--- src/rtl/frac_n_modulus_controller.sv ---
// frac_n_modulus_controller: first-order accumulator picking 240/248 divide ratio per freq_in cycle; frac_word/valid/ready load, select_mode/period_count/sel_count out
module frac_n_modulus_controller #(
  parameter int ACC_WIDTH = 8
) (
  input  logic                 freq_in,
  input  logic                 reset,
  input  logic                 enable,
  input  logic [ACC_WIDTH-1:0] frac_word,
  input  logic                 frac_valid,
  output logic                 frac_ready,
  output logic                 select_mode,
  output logic [ACC_WIDTH-1:0] period_count,
  output logic [ACC_WIDTH:0]   sel_count
);
  localparam int W = ACC_WIDTH;
  logic [W-1:0] acc_q, acc_d, active_q, active_d, shadow_q, shadow_d, period_q, period_d;
  logic         pending_q, pending_d, sel_q, sel_d, wrap;
  logic [W:0]   tally_q, tally_d, cnt_q, cnt_d, sum;
  always_comb begin
    sum       = {1'b0, acc_q} + {1'b0, active_q};
    wrap      = enable & (period_q == '1);
    pending_d = frac_valid & ~pending_q;
    shadow_d  = pending_d ? frac_word : shadow_q;
    active_d  = pending_q ? shadow_q : active_q;
    acc_d     = enable ? sum[W-1:0] : acc_q;
    sel_d     = enable & sum[W];
    period_d  = enable ? period_q + W'(1) : period_q;
    tally_d   = wrap ? '0 : tally_q + (W+1)'(sel_d);
    cnt_d     = wrap ? tally_q + (W+1)'(sel_d) : cnt_q;
  end
  always_ff @(posedge freq_in or posedge reset) begin
    if (reset) begin
      acc_q     <= '0;
      active_q  <= '0;
      shadow_q  <= '0;
      period_q  <= '0;
      pending_q <= 1'b0;
      sel_q     <= 1'b0;
      tally_q   <= '0;
      cnt_q     <= '0;
    end else begin
      acc_q     <= acc_d;
      active_q  <= active_d;
      shadow_q  <= shadow_d;
      period_q  <= period_d;
      pending_q <= pending_d;
      sel_q     <= sel_d;
      tally_q   <= tally_d;
      cnt_q     <= cnt_d;
    end
  end
  assign frac_ready   = ~pending_q;
  assign select_mode  = sel_q;
  assign period_count = period_q;
  assign sel_count    = cnt_q;
endmodule

--- config.mk ---
export PLATFORM = asap7
export DESIGN_NAME = frac_n_modulus_controller
export DESIGN_NICKNAME = d
export VERILOG_FILES = /design/src/rtl/frac_n_modulus_controller.sv
export SDC_FILE = /design/constraint.sdc
export NUM_CORES = 1
export LEC_CHECK = 0
export BUFFER_PORTS_ARGS = -buffer_cell BUFx2_ASAP7_75t_R
export CAP_MARGIN = 5
export CORE_MARGIN = 1.2
export CORE_UTILIZATION = 40
export CORNER = TC
export CTS_BUF_LIST = BUFx4_ASAP7_75t_R BUFx8_ASAP7_75t_R
export CTS_CLUSTER_DIAMETER = 20
export DETAILED_ROUTE_END_ITERATION = 16
export GPL_ROUTABILITY_DRIVEN = 0
export PLACE_DENSITY = 0.66
export SETUP_SLACK_MARGIN = 50.0
export SYNTH_ARGS = -nofsm -noshare
export SYNTH_HDL_FRONTEND = slang
export SYNTH_SLANG_ARGS = --single-unit
--- constraint.sdc ---
# times in ps, capacitances in fF
create_clock -name freq_in -period 520 [get_ports freq_in]
set_clock_uncertainty 20 [all_clocks]
set_input_delay 78 -clock freq_in [delete_from_list [all_inputs] [get_ports freq_in]]
set_output_delay 78 -clock freq_in [all_outputs]
set_load 2 [all_outputs]
==> results_dict.tcl, run 1 <==
set metrics [dict create \
    worstMarginPinSlew_ps 221 \
    die_h_microns 12.5 \
    end_kind "register" \
    seqPwrFrac_pct 42.4 \
    fin_ws_ps 120 \
    vias_per_cell 5.90 \
    cts-root-buf "BUFx4" \
    clkPwrFrac_pct 12.1 \
    clock.fmax_mhz 2500 \
    fillCellCount 493 \
    vias 2401 \
    power_frac_comb_pct 45.5 \
    drt-m2-wl_microns 224 \
    hp-class "in -> reg" \
    r2r_slack_ps 120 \
    startpoint_type "register" \
    synth_comb_area_leader "compound AO/OA/AOI/OAI gates" \
    drv_slew 0 \
    min_path_cells 3 \
    final_util_pct 48.3 \
    routed-wl-m4_microns 50 \
    grt_max_degree 53 \
    htree_levels 2 \
    yosys.area.top_type_share_pct 48.3 \
    p_int_w 0.000334 \
    layout-drive-gt1-share_pct 36.4 \
    synth_xor_area_share_pct 5.93 \
    use_m2_pct 10.1 \
    first_iter_violations 63 \
    fin_cells 407 \
    clock_latency_ps 59 \
    avgRoutedWirePerCell_microns 1.39 \
    synthAdderAreaFrac_pct 1.96 \
    design_area_sq_um 47.2 \
    cts_setup_buffers 0 \
    vdd_ir_drop_max_uv 3290 \
    place_inst 399 \
    r2r_cells 7 \
    crit_fanout 23 \
    boundaryPins 31 \
    period_share_pct 77.0 \
    synth_simple_gate_area_share_pct 16.2 \
    cts_resized 0 \
    netlist_area_sq_um 40.8 \
    grt_use_m3_pct 9.52 \
    dp_hpwl_microns 432 \
    synth_warnings 1 \
    slew_headroom_pct 30.8 \
    core.rowCount 36 \
    cap_viol_max_count 0 \
    place.port_buffers 30 \
    yosysTopAreaCell "DFFASRHQNx1" \
    cts_buffers 5 \
    start_util_pct 41.8 \
    p_leak_nw 28.8 \
    crit_type "reg -> reg" \
    final_nets 348 \
    synth_cell_type_count 36 \
    fin_tns_setup_ps 0 \
    post_dp_cell_area_sq_um 46.3 \
    synth.area.top_cells "DFFASRHQNx1, OA21x2, XNOR2x2, INVx1, OAI21x1" \
    route.m3.wl_microns 280 \
    synth_area_per_cell_sq_um 0.158 \
    die_x_microns 12.5 \
    overflow 0 \
    synthCells 258 \
    use_m4_pct 2.05 \
    rsz0062_at_grt "no" \
    syn_to_final_growth_pct 15.5 \
    grt_pass1_vias 2302 \
    post-place-ws_ps 121 \
    cts.sinks 52 \
    fin_crit_ps 400 \
    grtUsageTotal_pct 4.66 \
    postCtsHoldBufs 0 \
    switchingPower_w 0.000203 \
    critPathArrivalTime_ps 422 \
    setup_violations 0 \
    n_antenna_cell 0 \
    power_density_nw_per_um2 11400 \
    top_usage_layer "M2" \
    antenna_left 0 \
    drc 0 \
    hold_viol 0 \
    routed_wl_microns 567 \
    worstPathRequired_ps 541 \
    grt_first_pass_wirelength_microns 971 \
    switching_share_pct 37.8 \
    synth_compound_area_share_pct 21.0 \
    cts_tree "built" \
    clk_pin_slew_ps 30 \
    fp.dieArea_sq_um 156 \
    dr.pass1.iters 4 \
    ys_seq_area_share_pct 48.3 \
    clock_path_buffers 2 \
    status "complete, no violations" \
    ys_seq_elements 52 \
    core_sq_um 97.6 \
]
## layout make-up
type / instances / area (sq um) / share of cell area, %
clock buffers: 7 / 0.787 / 1.67
repair buffers: 30 / 2.19 / 4.64
well taps: 72 / 2.10 / 4.45
multi-input cells: 157 / 18.4 / 39.1
flip-flops and latches: 52 / 19.7 / 41.8
clock inverters: 1 / 0.0875 / 0.185
tie cells: 52 / 2.27 / 4.82
inverters: 36 / 1.59 / 3.37
## synth_stat cells (all sizes together)
cell type  count
OA221          1
AOI21          4
OR2           15
AO21           2
NAND2         13
AND3           9
DFFASRHQN     52
FA             2
XNOR2         12
AO31           5
AO211          3
OA211          3
TIEHI          1
AND5           3
AOI211         1
BUF           12
OA21          27
MAJ            3
OAI22          1
XOR2           3
OA22           1
AO22           5
OAI21         12
AND2           4
OR5            3
INV           36
NOR2          14
OR3            8
AOI22          1
OR4            2
## cell families (layout without fill, tap and decap cells)
group | after synthesis | in the layout
and+or+nand+nor | 71 | 71
AOI/OAI and AO/OA | 66 | 66
DFF | 52 | 52
buffers and inverters | 48 | 74
xor gates and xnor gates | 15 | 15
adders and majority gates | 5 | 5
other | 1 | 52
## layer usage
| layer | share of wire, % | vias up |
|---|---|---|
| M1 | - | 948 |
| M2 | 40 | 1364 |
| M3 | 49 | 74 |
| M4 | 8.8 | 15 |
| M6 | 0 | 0 |
| M7 | 0 | - |
| M5 | 2.1 | 0 |
## metrics by stage
stage | total power (W) | hold slack [ps]
after floorplan | 0.000447 | 47.0
final | 0.000537 | 31.4
after CTS | 0.000540 | 31.6
after global routing | 0.000559 | 29.6
after detailed placement | 0.000477 | 49.7
after global placement | 0.000475 | 49.7
## power groups by stage
stage	clock network, W	logic, W	registers (W)
global route	0.0000695	0.000258	0.000232
detailed placement	0	0.000246	0.000232
floorplan	0	0.000230	0.000217
finish	0.0000649	0.000244	0.000228
global placement	0	0.000244	0.000231
CTS	0.0000661	0.000246	0.000228
## registers in the layout, summed over array words and instances (netlist names)
name	flops
pending_q	1
shadow_q	8
sel_count	9
select_mode	1
period_count	8
active_q	8
tally_q	9
acc_q	8
## worst max-delay path, cell delays in order, from the launching register on
cell         delay [ps]
DFFASRHQNx1          74
NOR2x1               23
FAx1                 40
AOI22x1              24
AO211x2              33
AOI21x1              85
OR2x2                54
OA211x2              28
## layout by cell type (no fill, tap or decap), drive strengths merged, types with 5 or more instances in the layout
cell and n:
AND3 9, AO22 5, AO31 5, BUF 37, DFFASRHQN 52, INV 37
NAND2 13, NOR2 14, OA21 27, OAI21 12, OR2 15, OR3 8
TIEHI 52, XNOR2 12
## worst paths after layout
| path | startpoint | to |
|---|---|---|
| setup / recovery | active_q[0] | tally_q[3] |
| min in group asynchronous | reset | period_count[0] |
| max in group asynchronous | reset | acc_q[7] |
| hold / removal | frac_word[3] | shadow_q[3] |
| setup reg to reg | active_q[0] | tally_q[3] |
| hold reg to reg | active_q[1] | active_q[1] |
No activity file was read; power rests on OpenSTA's default activity.
==> run 2: changes to the inputs <==
--- a/config.mk
+++ b/config.mk
@@ -14,7 +14,7 @@
 export CTS_CLUSTER_DIAMETER = 20
 export DETAILED_ROUTE_END_ITERATION = 16
 export GPL_ROUTABILITY_DRIVEN = 0
-export PLACE_DENSITY = 0.66
+export PLACE_DENSITY = 0.68
 export SETUP_SLACK_MARGIN = 50.0
 export SYNTH_ARGS = -nofsm -noshare
 export SYNTH_HDL_FRONTEND = slang
==> constraint.sdc (replaced) <==
# times in ps, capacitances in fF
create_clock -name freq_in -period 338 [get_ports freq_in]
set_clock_uncertainty 20 [all_clocks]
set_input_delay 50.7 -clock freq_in [delete_from_list [all_inputs] [get_ports freq_in]]
set_output_delay 50.7 -clock freq_in [all_outputs]
set_load 2 [all_outputs]
==> results_dict.tcl, run 2 (synthesis gave the netlist of run 1 again) <==
set metrics [dict create \
    design_area_sq_um 49.2 \
    rsz0062_at_grt "yes" \
    overflow 0 \
    place.port_buffers 30 \
    ff_latch_area_sq_um 19.7 \
    cp-startpoint "acc_q[0]" \
    violations "setup timing" \
    switching_share_pct 37.5 \
    avgRoutedWirePerCell_microns 1.49 \
    cts_tree "built" \
    slowest_delay_ps 67 \
    hp-class "in -> reg" \
    drv_slew 0 \
    power_frac_comb_pct 50.0 \
    routed.top_layer "M5" \
    crit_chain "NOR2x1 -> FAx1 -> INVx1 -> FAx1 -> MAJx2 -> OA221x2 -> OR3x1 -> AOI21x1 -> XNOR2x2" \
    core.rowCount 36 \
    crit_type "reg -> reg" \
    startpoint_type "register" \
    worstPathRequired_ps 372 \
    path_common_cell "FAx1" \
    switchingPower_w 0.000328 \
    p_leak_nw 31.8 \
    fin_cells 429 \
    reg2reg_from "acc_q[0]" \
    fin_crit_ps 341 \
    fp.dieArea_sq_um 156 \
    route.m3.wl_microns 319 \
    htree_levels 2 \
    syn_to_final_growth_pct 20.4 \
    fin_ws_ps -3.08 \
    layout_common_cells "DFFASRHQNx1, TIEHIx1, INVx1" \
    status "finished, violations left" \
    cts.sinks 52 \
    r2r_cells 9 \
    final_nets 370 \
    routed_wl_microns 639 \
    clock_latency_ps 59 \
    n_antenna_cell 0 \
    p_int_w 0.000546 \
    layout-drive-gt1-share_pct 40.6 \
    clkPwrFrac_pct 10.4 \
    hold_viol 0 \
    vdd_ir_drop_max_uv 5540 \
    rr_endpoint "acc_q[7]" \
    period_share_pct 101 \
    power_density_nw_per_um2 17800 \
    grt_first_pass_wirelength_microns 1100 \
    first_iter_violations 50 \
    cap_viol_max_count 0 \
    worstMarginPinSlew_ps 229 \
    antenna_left 0 \
    post_dp_cell_area_sq_um 47.6 \
    core_sq_um 97.6 \
    die_x_microns 12.5 \
    boundaryPins 31 \
    vias 2511 \
    clock.fmax_mhz 2930 \
    endpoint "acc_q[7]" \
    place_inst 413 \
    drc 0 \
    fillCellCount 481 \
    fin_tns_setup_ps -3.36 \
    routed-wl-m4_microns 46 \
    start_util_pct 41.8 \
    dp_hpwl_microns 475 \
    cts-root-buf "BUFx4" \
    r2r_slack_ps -3 \
    drt-m2-wl_microns 257 \
    grtUsageTotal_pct 5.36 \
    grt_pass1_vias 2490 \
    crit_fanout 2 \
    multi_input_area_sq_um 18.5 \
    clk_pin_slew_ps 28 \
    slew_headroom_pct 28.5 \
    setup_violations 2 \
    seqPwrFrac_pct 39.7 \
    fin_total_pwr_w 0.000874 \
    vias_per_cell 5.85 \
    clock_path_buffers 2 \
    end_kind "register" \
    die_h_microns 12.5 \
    dr.pass1.iters 3 \
    grt_max_degree 53 \
    critPathArrivalTime_ps 375 \
    cts_buffers 5 \
    cpMaxStageDelayCell "DFFASRHQNx1" \
]
## run 2: cell types whose count changed in the layout (fill, tap and decap cells not counted)
cell	before	now
BUFx3	0	20
BUFx6f	0	2
INVx2	1	3
AND2x2	4	3
AND2x4	0	1
BUFx8	1	0
INVx1	35	34
INVx3	0	1
INVx4	1	0
## run 2: through the flow
| step | hold slack [ps] | setup WS [ps] | utilization, % |
|---|---|---|---|
| final | 5.79 | -3.08 | 50.4 |
| after global routing | 3.82 | -16.0 | 50.4 |
| after CTS | 5.29 | -4.36 | 50.2 |
| after detailed placement | 50.2 | -3.35 | 48.7 |
| after global placement | 50.2 | 7.28 | 48.7 |
| after floorplan | 47.0 | -11.4 | - |
## run 2: worst min path at each step
stage,start,end,cells past startpoint
5_1_grt,frac_word[5],shadow_q[5],3
6_report,frac_word[5],shadow_q[5],3
2_1_floorplan,active_q[1],active_q[1],2
3_3_place_gp,sel_count[4],sel_count[4],2
3_5_place_dp,sel_count[4],sel_count[4],2
4_1_cts,frac_word[5],shadow_q[5],3
## run 2: layout make-up
| cell class | count | area share [%] |
|---|---|---|
| Sequential cell | 52 | 40.1 |
| Multi-Input combinational cell | 157 | 37.6 |
| Timing Repair Buffer | 52 | 8.60 |
| Tie cell | 52 | 4.63 |
| Tap cell | 72 | 4.27 |
| Inverter | 36 | 3.26 |
| Clock buffer | 6 | 1.25 |
| Clock inverter | 2 | 0.267 |
## run 2: repair_timing
item,4_1_cts,5_1_grt
pin swaps,8,10
setup endpoints to repair,23,24
setup buffers,4,1
gates cloned,3,0
resized for setup,5,1
hold buffers,0,0
## run 2: metal layers
metal	track usage [%]	up-vias
M1	-	992
M2	11.6	1422
M3	11.2	81
M4	1.89	16
M5	1.42	0
M6	0	0
M7	0	-
## run 2: power by group through the flow
stage | Combinational (W) | Clock (W) | Sequential, W
2_1_floorplan | 0.000359 | 0 | 0.000334
3_3_place_gp | 0.000402 | 0 | 0.000352
3_5_place_dp | 0.000408 | 0 | 0.000352
4_1_cts | 0.000434 | 0.0000920 | 0.000347
5_1_grt | 0.000460 | 0.0000978 | 0.000353
6_report | 0.000437 | 0.0000905 | 0.000346
## run 2: critical path, delay by kind of cell, from the launching register on
family          cells  cell delay, ps
fa+ha+maj           3              89
flops               1              67
simple gates        2              53
compound gates      2              51
xor+xnor            1              36
buf+inv             1              20
